$ cat config.mk
export PLATFORM = asap7
export DESIGN_NAME = fft_frame_uart_serializer
export DESIGN_NICKNAME = d
export VERILOG_FILES = /design/src/rtl/fft_uart_pkg.sv /design/src/rtl/tx_watchdog_timer.sv /design/src/rtl/fft_frame_uart_serializer.sv
export SDC_FILE = /design/constraint.sdc
export NUM_CORES = 1
export LEC_CHECK = 0
export ABC_AREA = 1
export BUFFER_PORTS_ARGS = -buffer_cell BUFx2_ASAP7_75t_R
export CAP_MARGIN = 20
export CORE_ASPECT_RATIO = 0.8
export CORE_MARGIN = 1
export CORE_UTILIZATION = 55
export CORNER = BC
export CTS_BUF_LIST = BUFx4_ASAP7_75t_R BUFx8_ASAP7_75t_R BUFx16f_ASAP7_75t_R
export DETAILED_ROUTE_END_ITERATION = 16
export GPL_ROUTABILITY_DRIVEN = 0
export HOLD_SLACK_MARGIN = 2.0
export PLACE_DENSITY = 0.9
export SYNTH_ARGS = -nofsm -noshare
export SYNTH_HDL_FRONTEND = slang
export SYNTH_HIERARCHICAL = 1
export SYNTH_MINIMUM_KEEP_SIZE = 0
export SYNTH_SLANG_ARGS = --single-unit
$ cat constraint.sdc
# times in ps, capacitances in fF
create_clock -name i_clk -period 630 [get_ports i_clk]
set_input_delay 126 -clock i_clk [delete_from_list [all_inputs] [get_ports i_clk]]
set_output_delay 126 -clock i_clk [all_outputs]
set_load 1 [all_outputs]
$ cat src/rtl/fft_uart_pkg.sv
// Shared definitions for the FFT frame to UART byte serializer: FSM encoding,
// default sync header, byte-index width and frame length helper.
package fft_uart_pkg;

    typedef enum logic [1:0] {
        ST_IDLE  = 2'd0,
        ST_ISSUE = 2'd1,
        ST_WAIT  = 2'd2,
        ST_DONE  = 2'd3
    } state_e;

    localparam logic [7:0] SYNC_BYTE_DEF = 8'hA5;
    localparam int         IDX_W         = 7;

    // Bytes on the wire for one frame: two per word plus optional header and checksum.
    function automatic int n_bytes(input int fft_size, input int hdr_en);
        return 2 * fft_size + ((hdr_en != 0) ? 2 : 0);
    endfunction

endpackage

$ cat src/rtl/tx_watchdog_timer.sv
// Counts consecutive enabled cycles since the last clear and pulses expired_o
// on the TIMEOUT_CYCLES-th one.
module tx_watchdog_timer #(
    parameter int TIMEOUT_CYCLES = 8192
) (
    input  logic clk_i,
    input  logic rst_ni,
    input  logic clear_i,
    input  logic en_i,
    output logic expired_o
);

    localparam int            CW    = $clog2(TIMEOUT_CYCLES + 1);
    localparam logic [CW-1:0] LIMIT = CW'(TIMEOUT_CYCLES - 1);

    logic [CW-1:0] cnt_q, cnt_d;

    assign expired_o = en_i && (cnt_q == LIMIT);

    always_comb begin
        cnt_d = cnt_q;
        if (clear_i) begin
            cnt_d = '0;
        end else if (en_i && !expired_o) begin
            cnt_d = cnt_q + CW'(1);
        end
    end

    always_ff @(posedge clk_i or negedge rst_ni) begin
        if (!rst_ni) begin
            cnt_q <= '0;
        end else begin
            cnt_q <= cnt_d;
        end
    end

endmodule

$ cat src/rtl/fft_frame_uart_serializer.sv
// Snapshots one FFT frame on i_frame_valid and streams it byte-wise to a UART
// transmitter over a start/done handshake, with optional sync header and checksum.
module fft_frame_uart_serializer
    import fft_uart_pkg::*;
#(
    parameter int         FFT_SIZE       = 32,
    parameter int         WORD_SIZE      = 16,
    parameter int         DATA_LENGTH    = 8,
    parameter int         HDR_EN         = 1,
    parameter logic [7:0] SYNC_BYTE      = SYNC_BYTE_DEF,
    parameter int         TIMEOUT_CYCLES = 8192
) (
    input  logic                            i_clk,
    input  logic                            i_rst_n,
    input  logic                            i_frame_valid,
    input  logic [FFT_SIZE*WORD_SIZE-1:0]   i_frame,
    output logic                            o_frame_ready,
    output logic                            o_tx_start,
    output logic [DATA_LENGTH-1:0]          o_tx_byte,
    input  logic                            i_tx_done,
    output logic [IDX_W-1:0]                o_byte_idx,
    output logic                            o_frame_sent,
    output logic                            o_timeout,
    output logic [7:0]                      o_drop_cnt
);

    localparam int               N_BYTES  = n_bytes(FFT_SIZE, HDR_EN);
    localparam int               N_DATA   = 2 * FFT_SIZE;
    localparam int               HOFF     = (HDR_EN != 0) ? 1 : 0;
    localparam logic [IDX_W-1:0] LAST_IDX = IDX_W'(N_BYTES - 1);

    if (FFT_SIZE > 63) begin : g_err_fft_size
        $error("fft_frame_uart_serializer: FFT_SIZE must not exceed 63");
    end
    if (WORD_SIZE != 16) begin : g_err_word_size
        $error("fft_frame_uart_serializer: WORD_SIZE must be 16");
    end
    if (DATA_LENGTH != 8) begin : g_err_data_length
        $error("fft_frame_uart_serializer: DATA_LENGTH must be 8");
    end

    state_e                          state_q, state_d;
    logic [FFT_SIZE*WORD_SIZE-1:0]   shadow_q, shadow_d;
    logic [IDX_W-1:0]                idx_q, idx_d;
    logic [7:0]                      chk_q, chk_d;
    logic [7:0]                      byte_q, byte_d;
    logic [7:0]                      drop_q, drop_d;
    logic                            wd_clear, wd_en, wd_expired;
    logic                            is_data;

    // Byte idx of the wire sequence; data byte d is simply bits [8d +: 8] because
    // each word is sent low byte first.
    function automatic logic [7:0] pick(input logic [FFT_SIZE*WORD_SIZE-1:0] fr,
                                        input logic [IDX_W-1:0] idx,
                                        input logic [7:0] chk);
        int d;
        d = int'(idx) - HOFF;
        if (HOFF == 1 && idx == '0)       return SYNC_BYTE;
        if (HOFF == 1 && idx == LAST_IDX) return chk;
        return fr[d*8 +: 8];
    endfunction

    assign is_data = (int'(idx_q) >= HOFF) && (int'(idx_q) < HOFF + N_DATA);

    tx_watchdog_timer #(
        .TIMEOUT_CYCLES (TIMEOUT_CYCLES)
    ) u_watchdog (
        .clk_i     (i_clk),
        .rst_ni    (i_rst_n),
        .clear_i   (wd_clear),
        .en_i      (wd_en),
        .expired_o (wd_expired)
    );

    always_comb begin
        state_d       = state_q;
        shadow_d      = shadow_q;
        idx_d         = idx_q;
        chk_d         = chk_q;
        byte_d        = byte_q;
        drop_d        = drop_q;
        wd_clear      = 1'b0;
        wd_en         = 1'b0;
        o_frame_ready = 1'b0;
        o_tx_start    = 1'b0;
        o_frame_sent  = 1'b0;
        o_timeout     = 1'b0;

        // Capture only happens in IDLE, so any other state turns a frame into a drop.
        if (i_frame_valid && state_q != ST_IDLE && drop_q != 8'hFF) begin
            drop_d = drop_q + 8'd1;
        end

        case (state_q)
            ST_IDLE: begin
                o_frame_ready = 1'b1;
                if (i_frame_valid) begin
                    shadow_d = i_frame;
                    idx_d    = '0;
                    chk_d    = 8'h00;
                    byte_d   = pick(i_frame, '0, 8'h00);
                    state_d  = ST_ISSUE;
                end
            end
            ST_ISSUE: begin
                o_tx_start = 1'b1;
                wd_clear   = 1'b1;
                state_d    = ST_WAIT;
            end
            ST_WAIT: begin
                wd_en = 1'b1;
                if (i_tx_done) begin
                    if (is_data) begin
                        chk_d = chk_q + byte_q;
                    end
                    if (idx_q == LAST_IDX) begin
                        state_d = ST_DONE;
                    end else begin
                        // Next byte is loaded here so it is valid on the coming start pulse.
                        idx_d   = idx_q + IDX_W'(1);
                        byte_d  = pick(shadow_q, idx_q + IDX_W'(1), chk_d);
                        state_d = ST_ISSUE;
                    end
                end else if (wd_expired) begin
                    o_timeout = 1'b1;
                    idx_d     = '0;
                    state_d   = ST_IDLE;
                end
            end
            ST_DONE: begin
                o_frame_sent = 1'b1;
                idx_d        = '0;
                state_d      = ST_IDLE;
            end
            default: begin
                state_d = ST_IDLE;
            end
        endcase
    end

    always_ff @(posedge i_clk or negedge i_rst_n) begin
        if (!i_rst_n) begin
            state_q  <= ST_IDLE;
            shadow_q <= '0;
            idx_q    <= '0;
            chk_q    <= 8'h00;
            byte_q   <= 8'h00;
            drop_q   <= 8'h00;
        end else begin
            state_q  <= state_d;
            shadow_q <= shadow_d;
            idx_q    <= idx_d;
            chk_q    <= chk_d;
            byte_q   <= byte_d;
            drop_q   <= drop_d;
        end
    end

    assign o_tx_byte  = byte_q;
    assign o_byte_idx = idx_q;
    assign o_drop_cnt = drop_q;

endmodule

$ cat asap7_excerpts/config.mk
# Excerpt of asap7/config.mk
# The design's config.mk overrides what is set with ?=.
export DONT_USE_CELLS          = *x1p*_ASAP7* *xp*_ASAP7*
export DONT_USE_CELLS          += SDF* ICG*
export IO_PLACER_H             ?= M4
export IO_PLACER_V             ?= M5
export PLACE_DENSITY ?= 0.60
export MIN_ROUTING_LAYER       ?= M2
export MIN_CLK_ROUTING_LAYER   ?= M4
export MAX_ROUTING_LAYER       ?= M7
$ cat asap7_excerpts/tech.lef
# Excerpt of asap7/lef/asap7_tech_1x_201209.lef
LAYER M2
  TYPE ROUTING ;
  DIRECTION HORIZONTAL ;
  WIDTH 0.018 ;
  PITCH 0.045 0.036 ;
END M2
LAYER M3
  TYPE ROUTING ;
  DIRECTION VERTICAL ;
  PITCH 0.036 ;
  WIDTH 0.018 ;
END M3
LAYER M4
  TYPE ROUTING ;
  DIRECTION HORIZONTAL ;
  PITCH 0.048 ;
  WIDTH 0.024 ;
END M4
LAYER M5
  TYPE ROUTING ;
  DIRECTION VERTICAL ;
  PITCH 0.048 ;
  WIDTH 0.024 ;
END M5
LAYER M6
  TYPE ROUTING ;
  DIRECTION HORIZONTAL ;
  PITCH 0.064 ;
  WIDTH 0.032 ;
END M6
LAYER M7
  TYPE ROUTING ;
  DIRECTION VERTICAL ;
  PITCH 0.064 ;
  WIDTH 0.032 ;
  TYPE ROUTING ;
  DIRECTION VERTICAL ;
END M7
# Excerpt of asap7/lef/asap7sc7p5t_28_R_1x_220121a.lef
SITE asap7sc7p5t
  CLASS CORE ;
  SIZE 0.054 BY 0.270 ;
END asap7sc7p5t
$ cat asap7_excerpts/setRC.tcl
# Excerpt of asap7/setRC.tcl
# Resistance in kohm and capacitance in fF, per um of wire. Final timing uses extracted values instead.
set_layer_rc -layer M2 -resistance 4.62311E-02 -capacitance 1.84542E-01
set_layer_rc -layer M3 -resistance 3.63251E-02 -capacitance 1.53955E-01
set_layer_rc -layer M4 -resistance 2.03083E-02 -capacitance 1.89434E-01
set_layer_rc -layer M5 -resistance 1.93005E-02 -capacitance 1.71593E-01
set_layer_rc -layer M6 -resistance 1.18619E-02 -capacitance 1.76146E-01
set_layer_rc -layer M7 -resistance 1.25311E-02 -capacitance 1.47030E-01
set_wire_rc -signal -resistance 3.23151E-02 -capacitance 1.73323E-01
set_wire_rc -clock -resistance 5.13971E-02 -capacitance 1.44549E-01
$ cat asap7_excerpts/cells.lib
/* An excerpt, not the whole library; the values are those that the flow read. It holds, for a
   selection of cell families, the type with the most instances after synthesis (run 1). It also
   covers part of the worst setup path after synthesis (run 1). Delay tables are given for some arcs
   of that path. Of an arc's conditions, only those that set its delay on the path are kept. Further
   tables are examples, with their first few index points only. Units and nominal conditions, the
   same in each file, are given once. Everything else is left out. */
/* asap7/lib/NLDM/asap7sc7p5t_AO_RVT_FF_nldm_211120.lib.gz */
library (asap7sc7p5t_AO_RVT_FF_nldm_211120) {
  delay_model : table_lookup;
  capacitive_load_unit (1,ff);
  leakage_power_unit : "1pW";
  time_unit : "1ps";
  voltage_unit : "1V";
  nom_temperature : 0;
  nom_voltage : 0.77;
  operating_conditions (PVT_0P77V_0C) {
    process : 1;
    temperature : 0;
    voltage : 0.77;
  }
  lu_table_template (delay_template_7x7_x1) {
    variable_1 : input_net_transition;
    variable_2 : total_output_net_capacitance;
  }
  cell (AO21x1_ASAP7_75t_R) {
    area : 0.08748;
    leakage_power () {
      value : 82.0151;
    }
    pin (Y) {
      direction : output;
      function : "(A1 * A2) + (B)";
      max_capacitance : 46.08;
      timing () {
        related_pin : "B";
        timing_sense : positive_unate;
        timing_type : combinational;
        when : "(!A1 * A2)";
        cell_fall (delay_template_7x7_x1) {
          index_1 ("5, 10, 20, 40, 80, 160, 320");
          index_2 ("0.72, 1.44, 2.88, 5.76, 11.52, 23.04, 46.08");
          values ( \
            "14.9859, 17.1689, 20.9613, 27.8794, 41.2786, 67.9014, 121.083", \
            "16.1007, 18.2854, 22.0666, 28.9953, 42.4014, 69.0261, 122.209", \
            "18.1893, 20.3957, 24.1997, 31.1317, 44.5267, 71.1549, 124.335", \
            "21.4145, 23.7052, 27.5874, 34.5734, 48.0512, 74.688, 127.859", \
            "26.231, 28.6314, 32.6428, 39.769, 53.2913, 80.0352, 133.199", \
            "33.7709, 36.3984, 40.5847, 47.8101, 61.3779, 88.0961, 141.433", \
            "45.2899, 48.1824, 52.787, 60.49, 74.245, 101.124, 154.347" \
          );
        }
      }
    }
    pin (A1) {
      direction : input;
      capacitance : 0.620008;
    }
    pin (A2) {
      direction : input;
      capacitance : 0.634173;
    }
    pin (B) {
      direction : input;
      capacitance : 0.634463;
    }
  }
}
/* asap7/lib/NLDM/asap7sc7p5t_INVBUF_RVT_FF_nldm_220122.lib.gz */
library (asap7sc7p5t_INVBUF_RVT_FF_nldm_211120) {
  lu_table_template (delay_template_7x7_x1) {
    variable_1 : input_net_transition;
    variable_2 : total_output_net_capacitance;
  }
  cell (BUFx2_ASAP7_75t_R) {
    area : 0.0729;
    leakage_power () {
      value : 86.9786;
    }
    pin (Y) {
      direction : output;
      function : "A";
      max_capacitance : 92.16;
      timing () {
        related_pin : "A";
        timing_sense : positive_unate;
        timing_type : combinational;
        cell_rise (delay_template_7x7_x1) {
          index_1 ("5, 10, 20, 40, 80, 160, 320");
          index_2 ("1.44, 2.88, 5.76, 11.52, 23.04, 46.08, 92.16");
          values ( \
            "12.833, 15.1458, 19.2469, 27.0069, 42.2618, 72.6543, 133.354", \
            "14.375, 16.6819, 20.7855, 28.5441, 43.7948, 74.1835, 134.892", \
            "17.1077, 19.4002, 23.4934, 31.2509, 46.5124, 76.8973, 137.61", \
            "20.8177, 23.184, 27.2907, 35.1222, 50.3904, 80.7705, 141.482", \
            "25.6039, 28.1015, 32.3042, 40.0777, 55.4388, 85.8452, 146.558", \
            "31.6728, 34.398, 38.8072, 46.5747, 61.8341, 92.0182, 152.527", \
            "38.4882, 41.6179, 46.4592, 54.3858, 69.8277, 100.137, 160.306" \
          );
        }
      }
    }
    pin (A) {
      direction : input;
      capacitance : 0.577042;
    }
  }
}
/* asap7/lib/NLDM/asap7sc7p5t_SIMPLE_RVT_FF_nldm_211120.lib.gz */
library (asap7sc7p5t_SIMPLE_RVT_FF_nldm_250407) {
  lu_table_template (delay_template_7x7) {
    variable_1 : input_net_transition;
    variable_2 : total_output_net_capacitance;
  }
  power_lut_template (power_template_7x7) {
    variable_1 : input_transition_time;
    variable_2 : total_output_net_capacitance;
  }
  cell (AND3x1_ASAP7_75t_R) {
    area : 0.08748;
    pin (Y) {
      direction : output;
      function : "(A * B * C)";
      max_capacitance : 46.08;
      timing () {
        related_pin : "C";
        timing_sense : positive_unate;
        timing_type : combinational;
        cell_rise (delay_template_7x7) {
          index_1 ("5, 10, 20, 40, 80, 160, 320");
          index_2 ("0.72, 1.44, 2.88, 5.76, 11.52, 23.04, 46.08");
          values ( \
            "17.1344, 19.7394, 24.1915, 32.1907, 47.435, 77.6336, 137.918", \
            "17.804, 20.4043, 24.8589, 32.8505, 48.1122, 78.3154, 138.603", \
            "19.0026, 21.6116, 26.0782, 34.0846, 49.3432, 79.5548, 139.834", \
            "20.7297, 23.4116, 27.9541, 36.0842, 51.4143, 81.6178, 141.896", \
            "23.4045, 26.1564, 30.7353, 38.9204, 54.353, 84.6764, 144.965", \
            "27.0181, 29.9648, 34.7576, 43.1155, 58.604, 88.9535, 149.403", \
            "31.4445, 34.7351, 39.9432, 48.6956, 64.5387, 95.1238, 155.654" \
          );
        }
      }
    }
    pin (A) {
      direction : input;
      capacitance : 0.653322;
    }
    pin (B) {
      direction : input;
      capacitance : 0.612447;
    }
    pin (C) {
      direction : input;
      capacitance : 0.645417;
    }
  }
  cell (NOR2x1_ASAP7_75t_R) {
    area : 0.08748;
    cell_leakage_power : 45.8729;
    leakage_power () {
      value : 45.8729;
    }
    pin (Y) {
      direction : output;
      function : "(!A * !B)";
      max_capacitance : 46.08;
      internal_power () {
        related_pin : "B";
        rise_power (power_template_7x7) {
          index_1 ("5, 10");
          index_2 ("0.72, 1.44");
          values ( \
            "0.582777, 0.596245", \
            "0.567803, 0.578972" \
          );
        }
      }
    }
    pin (A) {
      direction : input;
      capacitance : 1.08944;
    }
    pin (B) {
      direction : input;
      capacitance : 1.10419;
    }
  }
}
/* asap7/lib/NLDM/asap7sc7p5t_SEQ_RVT_FF_nldm_220123.lib */
library (asap7sc7p5t_SEQ_RVT_FF_nldm_220123) {
  power_lut_template (passive_power_template_7x1) {
    variable_1 : input_transition_time;
  }
  cell (DFFASRHQNx1_ASAP7_75t_R) {
    area : 0.37908;
    leakage_power () {
      value : 190.671;
    }
    pin (QN) {
      direction : output;
      function : "IQN";
      max_capacitance : 46.08;
    }
    pin (CLK) {
      direction : input;
      capacitance : 0.503152;
      internal_power () {
        when : "(!D * !RESETN * !SETN * !QN)";
        rise_power (passive_power_template_7x1) {
          index_1 ("5, 10");
          values ( \
            "0.3345, 0.32966" \
          );
        }
      }
    }
    pin (D) {
      direction : input;
      capacitance : 0.623429;
    }
    pin (RESETN) {
      direction : input;
      capacitance : 0.802909;
    }
    pin (SETN) {
      direction : input;
      capacitance : 1.16446;
    }
    ff (IQN,IQNN) {
      clear : "!SETN";
      clocked_on : "CLK";
      next_state : "!D";
      preset : "!RESETN";
    }
  }
}
The excerpt's cells in the synthesized netlist (run 1)
{ "synth_cells_by_type": {"columns": ["cell", "count", "area_um2"], "rows": [
  ["NOR2x1", 731, 63.948],
  ["AO21x1", 614, 53.713],
  ["DFFASRHQNx1", 559, 211.906],
  ["BUFx2", 185, 13.486],
  ["AND3x1", 26, 2.274],
  ["other types (35)", 991, 100.529],
  ["total", 3106, 445.856]
]} }

Worst setup path after synthesis (run 1), arc by arc
Ideal clock, no wire load.
{ "synth_path_start": {"path_kind": "input port to flip-flop", "port_arrival_ps": 126.0} }
{ "synth_arcs": {"columns": ["cell", "arc", "edges", "input_transition_ps", "load_cap_fF", "arc_delay_ps"], "rows": [
  ["AND3x1", "C -> Y", "rise -> rise", 0.0, 0.58, 15.9],
  ["BUFx2", "A -> Y", "rise -> rise", 8.9, 4.72, 19.0],
  ["INVx1", "A -> Y", "rise -> fall", 17.0, 2.04, 11.1],
  ["NAND2x2", "A -> Y", "fall -> rise", 13.9, 8.63, 20.5],
  ["INVx1", "A -> Y", "rise -> fall", 31.6, 1.54, 12.2],
  ["AO21x1", "B -> Y", "fall -> fall", 14.9, 0.69, 17.0],
  ["BUFx3", "A -> Y", "fall -> fall", 7.8, 7.22, 18.6],
  ["INVx1", "A -> Y", "fall -> rise", 15.1, 1.22, 9.4],
  ["AND3x1", "A -> Y", "rise -> rise", 11.5, 1.96, 21.9],
  ["INVx1", "A -> Y", "rise -> fall", 16.8, 2.48, 12.3],
  ["AOI21x1", "B -> Y", "fall -> rise", 15.8, 1.22, 12.0],
  ["AOI21x1", "A1 -> Y", "rise -> fall", 14.7, 0.62, 8.3]
]} }
{ "synth_path_end": {"t_arrival_ps": 304.2, "required_time_ps": 623.9, "setup_slack_ps": 319.7} }

==> flow_results.xml, run 1 <==
<?xml version="1.0" encoding="UTF-8"?>
<metrics>
  <group name="status">
    <metric name="outcome" unit="">finished, violations left</metric>
    <metric name="failing_checks" unit="">slew limit</metric>
  </group>
  <group name="setup_path">
    <metric name="critical_path_fanout_max" unit="">106</metric>
    <metric name="arr_time_crit_path" unit="ps">362</metric>
    <metric name="data_required_time_of_the_critical_path" unit="ps">504</metric>
    <metric name="endpoint_kind" unit="">primary output</metric>
    <metric name="timing_worst_setup_path_type" unit="">reg -&gt; out</metric>
    <metric name="start_kind" unit="">flop</metric>
  </group>
  <group name="cells_and_area">
    <metric name="drive_gt1_share" unit="%">20.9</metric>
    <metric name="antennaDiodeCount" unit="">0</metric>
    <metric name="finish.net_count" unit="">4575</metric>
    <metric name="fillerInstances" unit="">3949</metric>
    <metric name="sequential_cell_area" unit="um2">212</metric>
    <metric name="multi_input_comb_area" unit="um2">209</metric>
    <metric name="area_delta_synth_final" unit="%">15.9</metric>
  </group>
  <group name="sta">
    <metric name="finalClockSkew" unit="ps">9.07</metric>
    <metric name="timing.fmax" unit="MHz">2050</metric>
    <metric name="period_minus_slack" unit="ps">488</metric>
    <metric name="finalSetupTns" unit="ps">0</metric>
    <metric name="fin_crit_sh" unit="%">77.5</metric>
    <metric name="count_of_final_setup_violators" unit="">0</metric>
    <metric name="slew_headroom" unit="%">-18.5</metric>
    <metric name="worst_pin_slew" unit="ps">379</metric>
    <metric name="final_max_slew_viol_count" unit="">132</metric>
    <metric name="rsz0062_at_grt" unit="">no</metric>
    <metric name="finalHoldViolations" unit="">0</metric>
    <metric name="whs" unit="ps">39.9</metric>
  </group>
  <group name="drt">
    <metric name="postRouteAntennaNets" unit="">0</metric>
    <metric name="drt_iter0_markers" unit="">1111</metric>
    <metric name="drc" unit="">0</metric>
    <metric name="via_count" unit="">33271</metric>
    <metric name="detail_route.wirelength" unit="mm">12.5</metric>
    <metric name="drt-vias-per-instance" unit="">7.71</metric>
    <metric name="drt-pass1-iter-count" unit="">6</metric>
    <metric name="detail_route.wl_per_cell" unit="um">2.89</metric>
  </group>
  <group name="synth">
    <metric name="synth_seq_area_share" unit="%">47.5</metric>
    <metric name="avgSynthCellArea" unit="um2">0.144</metric>
    <metric name="share_of_synthesized_flip_flops_with_an_asynchronous_set_or_reset" unit="%">100</metric>
    <metric name="synth-warning-count" unit="">33</metric>
    <metric name="ys_top_cells_by_area" unit="">DFFASRHQNx1_ASAP7_75t_R, NOR2x1_ASAP7_75t_R, AO21x1_ASAP7_75t_R, AOI21x1_ASAP7_75t_R, OAI21x1_ASAP7_75t_R</metric>
    <metric name="synth_cells" unit="">3106</metric>
    <metric name="synth_area" unit="um2">446</metric>
    <metric name="synth_top_area_cell" unit="">DFFASRHQNx1_ASAP7_75t_R</metric>
    <metric name="synth.top_cell.area_share" unit="%">47.5</metric>
    <metric name="synth_seq_cells" unit="">559</metric>
    <metric name="synthDistinctLibCells" unit="">40</metric>
    <metric name="ys.flop_type" unit="">DFFASRHQNx1_ASAP7_75t_R</metric>
  </group>
  <group name="clock_network">
    <metric name="clock_tree.htree_level_count" unit="">1</metric>
    <metric name="ctsResizeCount" unit="">0</metric>
    <metric name="cts_tree" unit="">built</metric>
    <metric name="cts_root_buf" unit="">BUFx8_ASAP7_75t_R</metric>
    <metric name="clock_input_transition_at_the_sequential_cells_of_the_worst_setup_and_hold_paths" unit="ps">17</metric>
    <metric name="numCtsBuffers" unit="">28</metric>
    <metric name="cts.hold.buffers_added" unit="">0</metric>
    <metric name="cts_setup_buffers" unit="">0</metric>
    <metric name="worst_skew_pair.late_latency" unit="ps">80</metric>
    <metric name="numClockSinks" unit="">559</metric>
    <metric name="clk_path_buf_depth" unit="">3</metric>
  </group>
  <group name="power_and_ir_drop">
    <metric name="leakage" unit="nW">236</metric>
    <metric name="power_density" unit="nW/um2">14300</metric>
    <metric name="power.ir.vdd_worst" unit="mV">6.17</metric>
  </group>
  <group name="global_route">
    <metric name="grt.m2_usage" unit="%">37.0</metric>
    <metric name="grt_first_pass_wirelength" unit="mm">17.9</metric>
    <metric name="grtUsagem4" unit="%">8.23</metric>
    <metric name="top_usage_layer" unit="">M2</metric>
    <metric name="grt-ovfl-total" unit="">0</metric>
    <metric name="grt_pass1_vias" unit="">29592</metric>
    <metric name="globalRouteTotalUtil" unit="%">15.7</metric>
    <metric name="grt_max_degree" unit="">148</metric>
    <metric name="m3_track_demand_over_resource_in_global_routing" unit="%">28.1</metric>
  </group>
  <group name="die">
    <metric name="row_count" unit="">94</metric>
    <metric name="die_area" unit="um2">929</metric>
    <metric name="die_w" unit="um">33.8</metric>
    <metric name="top_level_ports" unit="">543</metric>
    <metric name="core_outline_area" unit="um2">807</metric>
    <metric name="die_y" unit="um">27.5</metric>
    <metric name="floorplan.initialDensity" unit="%">55.2</metric>
  </group>
  <group name="hold_path">
    <metric name="worst_hold_path_type" unit="">reg -&gt; reg</metric>
  </group>
  <group name="place">
    <metric name="portBuffers" unit="">542</metric>
    <metric name="post-dp-hpwl" unit="mm">9.36</metric>
  </group>
  <group name="flow_run">
    <metric name="cap_violations" unit="">0</metric>
  </group>
</metrics>
## cell type report
| type | count | share of cell area, % |
|---|---|---|
| inverter | 167 | 1.46 |
| multi-input combinational | 2158 | 40.5 |
| tie | 559 | 4.73 |
| clock buffer | 34 | 1.86 |
| timing repair buffer | 583 | 8.68 |
| clock inverter | 18 | 0.426 |
| tap | 236 | 1.33 |
| sequential | 559 | 41.0 |
## where the power goes
group,internal [mW],switching (mW)
combinational,1.64,2.03
sequential,2.23,0.566
clock,0.450,0.496
## registers in the layout, summed over array words and instances (netlist names)
register          flops
shadow_q            512
o_byte_idx            7
o_drop_cnt            8
o_tx_byte             8
state_q               2
u_watchdog/cnt_q     14
chk_q                 8
## routing by layer
layer  wire length, um  share of wire [%]  up-vias
M1                   -                  -    11509
M2                3750                 30    17765
M3                5430                 44     3506
M4                2590                 21      487
M5                 703                5.6        4
M6                   3              0.024        0
M7                   0                  0        -
## critical path, stage by stage, from the launching register on
cell and delay, ps:
DFFASRHQNx1_ASAP7_75t_R 52, BUFx6f_ASAP7_75t_R 42, INVx5_ASAP7_75t_R 28, BUFx3_ASAP7_75t_R 45
BUFx2_ASAP7_75t_R 43
## metrics by stage
stage | setup slack (ps) | utilization, % | std cells | instance area, um2 | power (mW)
floorplan | 320 | - | 3663 | 470 | 5.85
global placement | 218 | 62.4 | 4258 | 504 | 6.35
detailed placement | 215 | 62.5 | 4260 | 504 | 6.39
CTS | 147 | 63.9 | 4312 | 516 | 7.32
global route | 134 | 64.0 | 4314 | 517 | 7.58
finish | 142 | 64.0 | 4314 | 517 | 7.41
## placed cells by master (no fill, tap or decap), types with 30 or more instances in the layout
cell type | Yosys | layout
NOR2x1_ASAP7_75t_R | 731 | 731
AND2x2_ASAP7_75t_R | 59 | 59
AO21x1_ASAP7_75t_R | 614 | 614
OR2x2_ASAP7_75t_R | 73 | 73
BUFx2_ASAP7_75t_R | 185 | 541
NAND2x1_ASAP7_75t_R | 143 | 143
OAI22x1_ASAP7_75t_R | 46 | 46
TIEHIx1_ASAP7_75t_R | 2 | 559
AOI21x1_ASAP7_75t_R | 166 | 166
DFFASRHQNx1_ASAP7_75t_R | 559 | 559
BUFx16f_ASAP7_75t_R | 0 | 30
OAI21x1_ASAP7_75t_R | 164 | 164
INVx1_ASAP7_75t_R | 159 | 156
## path summary, 6_finish.rpt
path	start	to	slack, ps	depth (start not counted)
max	o_byte_idx[0]	o_byte_idx[0]	142	4
min	chk_q[1]	chk_q[1]	40	1
max reg2reg	o_byte_idx[1]	o_tx_byte[4]	186	12
min reg2reg	chk_q[1]	chk_q[1]	40	1
max in group asynchronous	i_rst_n	shadow_q[154]	411	2
min in group asynchronous	i_rst_n	shadow_q[227]	54	1
## logic make-up (layout without fill, tap and decap cells)
family | after synthesis | count (layout) | synth area share, %
buf+inv | 387 | 802 | 5.56
simple gates | 1081 | 1081 | 21.9
xor+xnor | 14 | 14 | 0.504
flops | 559 | 559 | 47.5
other cells | 2 | 559 | 0.0196
compound gates | 1060 | 1060 | 24.3
fa+ha+maj | 3 | 3 | 0.137
## synthesized netlist by cell type, types with 7 or more instances
| cell type | number |
|---|---|
| OAI22x1_ASAP7_75t_R | 46 |
| AOI21x1_ASAP7_75t_R | 166 |
| AND2x2_ASAP7_75t_R | 59 |
| INVx1_ASAP7_75t_R | 159 |
| NOR2x1_ASAP7_75t_R | 731 |
| XOR2x2_ASAP7_75t_R | 13 |
| NOR2x2_ASAP7_75t_R | 9 |
| OA21x2_ASAP7_75t_R | 15 |
| BUFx3_ASAP7_75t_R | 20 |
| OAI21x1_ASAP7_75t_R | 164 |
| BUFx2_ASAP7_75t_R | 185 |
| INVx2_ASAP7_75t_R | 7 |
| OA22x2_ASAP7_75t_R | 24 |
| NAND2x1_ASAP7_75t_R | 143 |
| NOR3x1_ASAP7_75t_R | 13 |
| AO21x1_ASAP7_75t_R | 614 |
| OR2x2_ASAP7_75t_R | 73 |
| AND3x1_ASAP7_75t_R | 26 |
| DFFASRHQNx1_ASAP7_75t_R | 559 |
| AOI22x1_ASAP7_75t_R | 19 |
| BUFx6f_ASAP7_75t_R | 7 |
| NAND2x2_ASAP7_75t_R | 8 |
| NAND3x1_ASAP7_75t_R | 14 |
(Power assumes the default switching activity.)
==> run 2, diff against run 1 <==
==> constraint.sdc (replaced) <==
# times in ps, capacitances in fF
create_clock -name i_clk -period 455 [get_ports i_clk]
set_input_delay 91 -clock i_clk [delete_from_list [all_inputs] [get_ports i_clk]]
set_output_delay 91 -clock i_clk [all_outputs]
set_load 1 [all_outputs]
==> run 2 against run 1 <==
  * The run now ends clean
  * Final cell count grew 0.30%
  * First-iteration DRC count is 8.9% lower
  * Power rose by 39%
  * Critical path type unchanged
  * Critical endpoint unchanged
  * Worst hold slack worse by 24 ps
  * Critical path depth fell by 1
  * Die area unchanged
  * Core utilization increased by 0.078 points
  * Non-clock buffer count rose by 13
==> flow_results.xml, run 2 (same netlist as run 1, synthesis figures left out) <==
<?xml version="1.0" encoding="UTF-8"?>
<metrics>
  <group name="die">
    <metric name="top_level_ports" unit="">543</metric>
    <metric name="die_y" unit="um">27.5</metric>
    <metric name="die_area" unit="um2">929</metric>
    <metric name="die_w" unit="um">33.8</metric>
    <metric name="row_count" unit="">94</metric>
    <metric name="floorplan.initialDensity" unit="%">55.2</metric>
    <metric name="core_outline_area" unit="um2">807</metric>
  </group>
  <group name="global_route">
    <metric name="grt_first_pass_wirelength" unit="mm">18.0</metric>
    <metric name="grt-ovfl-total" unit="">0</metric>
    <metric name="grt_max_degree" unit="">122</metric>
    <metric name="grt_pass1_vias" unit="">29248</metric>
    <metric name="globalRouteTotalUtil" unit="%">15.7</metric>
  </group>
  <group name="drt">
    <metric name="detail_route.wl_per_cell" unit="um">2.90</metric>
    <metric name="routedLengthm2" unit="mm">3.88</metric>
    <metric name="drc" unit="">0</metric>
    <metric name="via_count" unit="">33631</metric>
    <metric name="postRouteAntennaNets" unit="">0</metric>
    <metric name="m4_wirelength" unit="mm">2.54</metric>
    <metric name="drt_iter0_markers" unit="">1012</metric>
    <metric name="drt-vias-per-instance" unit="">7.77</metric>
    <metric name="wl_m3" unit="mm">5.47</metric>
    <metric name="detail_route.wirelength" unit="mm">12.5</metric>
    <metric name="drt-pass1-iter-count" unit="">4</metric>
  </group>
  <group name="cells_and_area">
    <metric name="mostFrequentLayoutCell" unit="">NOR2x1_ASAP7_75t_R</metric>
    <metric name="multi_input_comb_area" unit="um2">209</metric>
    <metric name="antennaDiodeCount" unit="">0</metric>
    <metric name="final_cell_mix" unit="">NOR2x1_ASAP7_75t_R, AO21x1_ASAP7_75t_R, DFFASRHQNx1_ASAP7_75t_R, TIEHIx1_ASAP7_75t_R, BUFx2_ASAP7_75t_R</metric>
    <metric name="postLayoutCellArea" unit="um2">517</metric>
    <metric name="fillerInstances" unit="">4001</metric>
    <metric name="finish.net_count" unit="">4588</metric>
    <metric name="area_delta_synth_final" unit="%">16.0</metric>
    <metric name="biggestRegsByFlops" unit="">shadow_q (512), u_watchdog/cnt_q (14)</metric>
    <metric name="register_bank_with_the_most_flops" unit="">shadow_q</metric>
    <metric name="drive_gt1_share" unit="%">21.1</metric>
    <metric name="sequential_cell_area" unit="um2">212</metric>
    <metric name="largest_register_ffs" unit="">512</metric>
  </group>
  <group name="hold_path">
    <metric name="worst_hold_path_type" unit="">in -&gt; async</metric>
  </group>
  <group name="flow_run">
    <metric name="cap_violations" unit="">0</metric>
  </group>
  <group name="sta">
    <metric name="worst_pin_slew" unit="ps">310</metric>
    <metric name="finalHoldViolations" unit="">0</metric>
    <metric name="rsz0062_at_grt" unit="">no</metric>
    <metric name="final_max_slew_viol_count" unit="">0</metric>
    <metric name="timing.fmax" unit="MHz">2320</metric>
    <metric name="finalClockSkew" unit="ps">11.1</metric>
    <metric name="period_minus_slack" unit="ps">431</metric>
    <metric name="finalSetupTns" unit="ps">0</metric>
    <metric name="count_of_final_setup_violators" unit="">0</metric>
    <metric name="fin_crit_sh" unit="%">94.7</metric>
    <metric name="slew_headroom" unit="%">3.18</metric>
  </group>
  <group name="power_and_ir_drop">
    <metric name="leakage" unit="nW">238</metric>
    <metric name="power.ir.vdd_worst" unit="mV">8.46</metric>
    <metric name="power_density" unit="nW/um2">19900</metric>
    <metric name="power_after_layout" unit="mW">10.3</metric>
  </group>
  <group name="clock_network">
    <metric name="numClockSinks" unit="">559</metric>
    <metric name="worst_skew_pair.late_latency" unit="ps">84</metric>
    <metric name="cts.hold.buffers_added" unit="">0</metric>
    <metric name="numCtsBuffers" unit="">28</metric>
    <metric name="clk_path_buf_depth" unit="">3</metric>
    <metric name="ctsResizeCount" unit="">0</metric>
    <metric name="clock_tree.htree_level_count" unit="">1</metric>
    <metric name="cts_root_buf" unit="">BUFx8_ASAP7_75t_R</metric>
    <metric name="cts_setup_buffers" unit="">0</metric>
    <metric name="cts_tree" unit="">built</metric>
    <metric name="clock_input_transition_at_the_sequential_cells_of_the_worst_setup_and_hold_paths" unit="ps">18</metric>
  </group>
  <group name="setup_path">
    <metric name="timing_worst_setup_path_type" unit="">reg -&gt; out</metric>
    <metric name="timing.critical_path.max_delay_family" unit="">buffers and inverters</metric>
    <metric name="data_required_time_of_the_critical_path" unit="ps">364</metric>
    <metric name="crit_path_max_incr_delay" unit="ps">62</metric>
    <metric name="worstPathBufferInverterCount" unit="">3</metric>
    <metric name="arr_time_crit_path" unit="ps">340</metric>
    <metric name="endpoint_kind" unit="">primary output</metric>
    <metric name="start_kind" unit="">flop</metric>
    <metric name="cpMaxStageDelayCell" unit="">DFFASRHQNx1_ASAP7_75t_R</metric>
    <metric name="worstPathCellList" unit="">INVx5 -&gt; BUFx6f -&gt; BUFx2</metric>
    <metric name="critical_path_fanout_max" unit="">94</metric>
  </group>
  <group name="place">
    <metric name="placedInstanceArea" unit="um2">506</metric>
    <metric name="portBuffers" unit="">542</metric>
    <metric name="post-dp-hpwl" unit="mm">9.57</metric>
  </group>
  <group name="status">
    <metric name="outcome" unit="">finished clean</metric>
  </group>
</metrics>
-- run 2: metal layers --
layer  track usage [%]  vias up
M7                   0        -
M6                   0        0
M5                4.65        6
M4                8.36      478
M3                28.0     3508
M2                37.5    18104
M1                   -    11535
-- run 2: cell type report --
type / count / area share, %
timing repair buffer: 596 / 8.85
sequential: 559 / 41.0
clock inverter: 17 / 0.355
tie: 559 / 4.73
inverter: 167 / 1.46
multi-input combinational: 2158 / 40.4
tap: 236 / 1.33
clock buffer: 35 / 1.86
-- run 2: worst paths after layout --
kind                                     from       endpoint  slack (ps)  depth (start not counted)
worst min-delay path                  i_rst_n  shadow_q[247]          16                          1
min in group i_clk               i_frame[354]  shadow_q[354]          18                          2
worst min register to register       chk_q[2]       chk_q[2]          41                          1
max in group asynchronous             i_rst_n  shadow_q[464]         259                          2
worst max register to register  o_byte_idx[0]   o_tx_byte[4]          35                         12
worst max-delay path            o_byte_idx[0]  o_byte_idx[0]          24                          3
-- run 2: where the power goes --
| group | leakage [nW] | internal [mW] | total (mW) | switching, mW |
|---|---|---|---|---|
| clock | 10.6 | 0.621 | 1.30 | 0.677 |
| sequential | 63.8 | 3.08 | 3.90 | 0.814 |
| combinational | 163 | 2.24 | 5.08 | 2.84 |
-- run 2: per-stage QoR --
stage | hold WS (ps) | worst slack (ps) | utilization, % | cells
after floorplan | 38.0 | 180 | - | 3663
after global placement | 39.6 | 83.2 | 62.7 | 4275
after detailed placement | 39.1 | 77.0 | 62.7 | 4275
after CTS | 15.8 | 69.8 | 64.1 | 4327
after global routing | 16.7 | 37.6 | 64.1 | 4327
final | 16.3 | 24.3 | 64.1 | 4327
==> run 3, diff against run 2 <==
--- a/config.mk
+++ b/config.mk
@@ -10,15 +10,13 @@
 export CAP_MARGIN = 20
 export CORE_ASPECT_RATIO = 0.8
 export CORE_MARGIN = 1
-export CORE_UTILIZATION = 55
+export CORE_UTILIZATION = 40
 export CORNER = BC
 export CTS_BUF_LIST = BUFx4_ASAP7_75t_R BUFx8_ASAP7_75t_R BUFx16f_ASAP7_75t_R
 export DETAILED_ROUTE_END_ITERATION = 16
 export GPL_ROUTABILITY_DRIVEN = 0
 export HOLD_SLACK_MARGIN = 2.0
-export PLACE_DENSITY = 0.9
+export PLACE_DENSITY = 0.72
 export SYNTH_ARGS = -nofsm -noshare
 export SYNTH_HDL_FRONTEND = slang
-export SYNTH_HIERARCHICAL = 1
-export SYNTH_MINIMUM_KEEP_SIZE = 0
 export SYNTH_SLANG_ARGS = --single-unit
==> run 3 against run 2 <==
  * The flow now finishes with violations (slew limit)
  * Final cell count fell by 4.4%
  * Routed wire length decreased by 2.2%
  * Die area grew 29%
  * Global-route usage is 3.7 points lower
  * Sequential power down 1%
  * Sequential share of layout area up 1.4 points
  * Flip-flop and latch count unchanged
  * Clock skew up 2.3 ps
  * Count of clock-buffer cells in the layout rose by 2
  * Largest cell class unchanged
  * Largest power group is now sequential cells
==> flow_results.xml, run 3 <==
<?xml version="1.0" encoding="UTF-8"?>
<metrics>
  <group name="status">
    <metric name="outcome" unit="">finished, violations left</metric>
    <metric name="failing_checks" unit="">slew limit</metric>
  </group>
  <group name="clock_network">
    <metric name="numCtsBuffers" unit="">29</metric>
    <metric name="cts.hold.buffers_added" unit="">0</metric>
    <metric name="ctsResizeCount" unit="">0</metric>
    <metric name="cts_tree" unit="">built</metric>
    <metric name="numClockSinks" unit="">559</metric>
    <metric name="cts_setup_buffers" unit="">0</metric>
    <metric name="worst_skew_pair.late_latency" unit="ps">86</metric>
    <metric name="clock_input_transition_at_the_sequential_cells_of_the_worst_setup_and_hold_paths" unit="ps">23</metric>
    <metric name="cts_root_buf" unit="">BUFx8_ASAP7_75t_R</metric>
    <metric name="clock_tree.htree_level_count" unit="">1</metric>
    <metric name="clk_path_buf_depth" unit="">3</metric>
  </group>
  <group name="cells_and_area">
    <metric name="mostFrequentLayoutCell" unit="">AO21x1_ASAP7_75t_R</metric>
    <metric name="drive_gt1_share" unit="%">21.7</metric>
    <metric name="antennaDiodeCount" unit="">0</metric>
    <metric name="final_cell_mix" unit="">AO21x1_ASAP7_75t_R, NOR2x1_ASAP7_75t_R, DFFASRHQNx1_ASAP7_75t_R, TIEHIx1_ASAP7_75t_R, BUFx2_ASAP7_75t_R</metric>
    <metric name="finish.net_count" unit="">4365</metric>
    <metric name="register_bank_with_the_most_flops" unit="">shadow_q</metric>
    <metric name="final_core_util" unit="%">47.5</metric>
    <metric name="largest_register_ffs" unit="">512</metric>
    <metric name="biggestRegsByFlops" unit="">shadow_q (512), u_watchdog.cnt_q (14)</metric>
    <metric name="area_delta_synth_final" unit="%">17.4</metric>
  </group>
  <group name="drt">
    <metric name="drc" unit="">0</metric>
    <metric name="routedLengthm2" unit="mm">4.35</metric>
    <metric name="detail_route.wl_per_cell" unit="um">2.97</metric>
    <metric name="wl_m3" unit="mm">5.56</metric>
    <metric name="via_count" unit="">31467</metric>
    <metric name="drt-pass1-iter-count" unit="">4</metric>
    <metric name="drt-vias-per-instance" unit="">7.61</metric>
    <metric name="postRouteAntennaNets" unit="">0</metric>
    <metric name="detail_route.wirelength" unit="mm">12.3</metric>
    <metric name="drt_iter0_markers" unit="">911</metric>
    <metric name="m4_wirelength" unit="mm">1.91</metric>
  </group>
  <group name="setup_path">
    <metric name="data_required_time_of_the_critical_path" unit="ps">364</metric>
    <metric name="critical_path_fanout_max" unit="">9</metric>
    <metric name="start_kind" unit="">flop</metric>
    <metric name="arr_time_crit_path" unit="ps">284</metric>
    <metric name="timing_worst_setup_path_type" unit="">reg -&gt; out</metric>
    <metric name="endpoint_kind" unit="">primary output</metric>
    <metric name="worst-r2r-cell-count" unit="">12</metric>
  </group>
  <group name="power_and_ir_drop">
    <metric name="power.share.switching" unit="%">38.3</metric>
    <metric name="power_frac_clock" unit="%">14.9</metric>
    <metric name="power.ir.vdd_worst" unit="mV">6.34</metric>
    <metric name="switchingPower" unit="mW">3.39</metric>
    <metric name="power_density" unit="nW/um2">17700</metric>
    <metric name="leakage" unit="nW">229</metric>
    <metric name="power.sequential.fraction" unit="%">43.6</metric>
    <metric name="proportion_of_power_drawn_by_combinational_gates" unit="%">41.5</metric>
    <metric name="internal_power" unit="mW">5.47</metric>
  </group>
  <group name="sta">
    <metric name="finalSetupTns" unit="ps">0</metric>
    <metric name="timing.fmax" unit="MHz">2670</metric>
    <metric name="post-route-worst-setup-slack" unit="ps">80.3</metric>
    <metric name="whs" unit="ps">13.2</metric>
    <metric name="final_max_slew_viol_count" unit="">41</metric>
    <metric name="finalHoldViolations" unit="">0</metric>
    <metric name="period_minus_slack" unit="ps">375</metric>
    <metric name="fin_crit_sh" unit="%">82.4</metric>
    <metric name="rsz0062_at_grt" unit="">no</metric>
    <metric name="worst_pin_slew" unit="ps">361</metric>
    <metric name="slew_headroom" unit="%">-12.7</metric>
    <metric name="count_of_final_setup_violators" unit="">0</metric>
    <metric name="finalClockSkew" unit="ps">13.4</metric>
  </group>
  <group name="hold_path">
    <metric name="worst_hold_path_type" unit="">in -&gt; reg</metric>
    <metric name="holdPathStages" unit="">2</metric>
  </group>
  <group name="synth">
    <metric name="synthDistinctLibCells" unit="">40</metric>
    <metric name="synth_top_area_cell" unit="">DFFASRHQNx1_ASAP7_75t_R</metric>
    <metric name="synthMostInstantiatedCell" unit="">AO21x1_ASAP7_75t_R</metric>
    <metric name="ys_top_cells_by_area" unit="">DFFASRHQNx1_ASAP7_75t_R, AO21x1_ASAP7_75t_R, NOR2x1_ASAP7_75t_R, AOI21x1_ASAP7_75t_R, OAI21x1_ASAP7_75t_R</metric>
    <metric name="synth_area" unit="um2">426</metric>
    <metric name="synth-warning-count" unit="">1</metric>
    <metric name="synth_seq_cells" unit="">559</metric>
    <metric name="synth_seq_area_share" unit="%">49.7</metric>
    <metric name="ys.flop_type" unit="">DFFASRHQNx1_ASAP7_75t_R</metric>
    <metric name="synth_cells" unit="">2864</metric>
    <metric name="synth_top_cells_by_count" unit="">AO21x1_ASAP7_75t_R, NOR2x1_ASAP7_75t_R, DFFASRHQNx1_ASAP7_75t_R, BUFx2_ASAP7_75t_R, AOI21x1_ASAP7_75t_R</metric>
    <metric name="share_of_synthesized_flip_flops_with_an_asynchronous_set_or_reset" unit="%">100</metric>
    <metric name="avgSynthCellArea" unit="um2">0.149</metric>
    <metric name="synth.top_cell.area_share" unit="%">49.7</metric>
  </group>
  <group name="place">
    <metric name="post-place-ws" unit="ps">129</metric>
    <metric name="portBuffers" unit="">542</metric>
    <metric name="post-dp-hpwl" unit="mm">9.17</metric>
  </group>
  <group name="global_route">
    <metric name="grt_pass1_vias" unit="">27967</metric>
    <metric name="globalRouteTotalUtil" unit="%">12.0</metric>
    <metric name="grt_max_degree" unit="">108</metric>
    <metric name="grt_first_pass_wirelength" unit="mm">17.5</metric>
    <metric name="grt-ovfl-total" unit="">0</metric>
  </group>
  <group name="die">
    <metric name="die_w" unit="um">38.5</metric>
    <metric name="die_area" unit="um2">1200</metric>
    <metric name="floorplan.initialDensity" unit="%">40.5</metric>
    <metric name="core_outline_area" unit="um2">1050</metric>
    <metric name="top_level_ports" unit="">543</metric>
    <metric name="die_y" unit="um">31.2</metric>
    <metric name="row_count" unit="">107</metric>
  </group>
  <group name="flow_run">
    <metric name="cap_violations" unit="">0</metric>
  </group>
</metrics>
run 3: cell count changes after synthesis, moves of 8 or more:
cell / before / now
AND3x1_ASAP7_75t_R: 26 / 18
AO21x1_ASAP7_75t_R: 614 / 685
AOI21x1_ASAP7_75t_R: 166 / 133
AOI22x1_ASAP7_75t_R: 19 / 11
INVx1_ASAP7_75t_R: 159 / 90
NAND2x1_ASAP7_75t_R: 143 / 93
NOR2x1_ASAP7_75t_R: 731 / 642
NOR3x1_ASAP7_75t_R: 13 / 2
OA21x2_ASAP7_75t_R: 15 / 55
OA22x2_ASAP7_75t_R: 24 / 13
OAI21x1_ASAP7_75t_R: 164 / 132
OAI22x1_ASAP7_75t_R: 46 / 62
OR2x2_ASAP7_75t_R: 73 / 5
run 3: final cells by class:
class                      instances  area, um2
inverter                         100       4.62
clock inverter                    15       1.68
tap                              268       7.81
timing repair buffer             608       46.8
multi-input combinational       1989        193
sequential                       559        212
tie                              559       24.5
fill                            5377        553
clock buffer                      37       9.90
run 3: stage by stage:
| stage | power [mW] | instance area (um2) | cells |
|---|---|---|---|
| after CTS | 8.84 | 500 | 4135 |
| after global placement | 7.50 | 489 | 4083 |
| after detailed placement | 7.53 | 489 | 4083 |
| after floorplan | 6.96 | 451 | 3422 |
| after global routing | 9.13 | 500 | 4135 |
| final | 8.86 | 500 | 4135 |
run 3: layer usage:
metal / track usage [%] / vias to the layer above / part of all wire, %
M7: 0 / - / 0
M3: 22.5 / 2479 / 45
M1: - / 10962 / -
M5: 2.33 / 2 / 3.7
M6: 0 / 0 / 0
M2: 29.0 / 17645 / 35
M4: 5.23 / 379 / 16
run 3: cells by family after synthesis:
| family | count (synthesis) | share of synthesized area, % |
|---|---|---|
| compound gates | 1112 | 26.3 |
| buf+inv | 315 | 4.97 |
| flops | 559 | 49.7 |
| xor+xnor | 17 | 0.640 |
| other cells | 1 | 0.0103 |
| fa+ha+maj | 4 | 0.174 |
| simple gates | 856 | 18.2 |
run 3: worst max-delay path: stages (launching register included):
cell	delay, ps
DFFASRHQNx1_ASAP7_75t_R	84
INVx1_ASAP7_75t_R	57
BUFx6f_ASAP7_75t_R	31
BUFx2_ASAP7_75t_R	20
run 3: worst paths after layout:
| path | end | startpoint | slack (ps) |
|---|---|---|---|
| worst min register to register | u_watchdog.cnt_q[8] | u_watchdog.cnt_q[8] | 38 |
| worst max-delay path | o_byte_idx[5] | o_byte_idx[5] | 80 |
| worst max register to register | o_tx_byte[6] | o_byte_idx[0] | 108 |
| min in group asynchronous | shadow_q[139] | i_rst_n | 21 |
| max in group asynchronous | shadow_q[414] | i_rst_n | 251 |
| worst min-delay path | shadow_q[73] | i_frame[73] | 13 |
run 3: power groups by stage:
stage | combinational [mW] | sequential (mW) | clock (mW)
2_1_floorplan | 3.20 | 3.75 | 0
3_3_place_gp | 3.61 | 3.89 | 0
3_5_place_dp | 3.64 | 3.89 | 0
4_1_cts | 3.65 | 3.85 | 1.33
5_1_grt | 3.84 | 3.90 | 1.38
6_report | 3.68 | 3.86 | 1.32
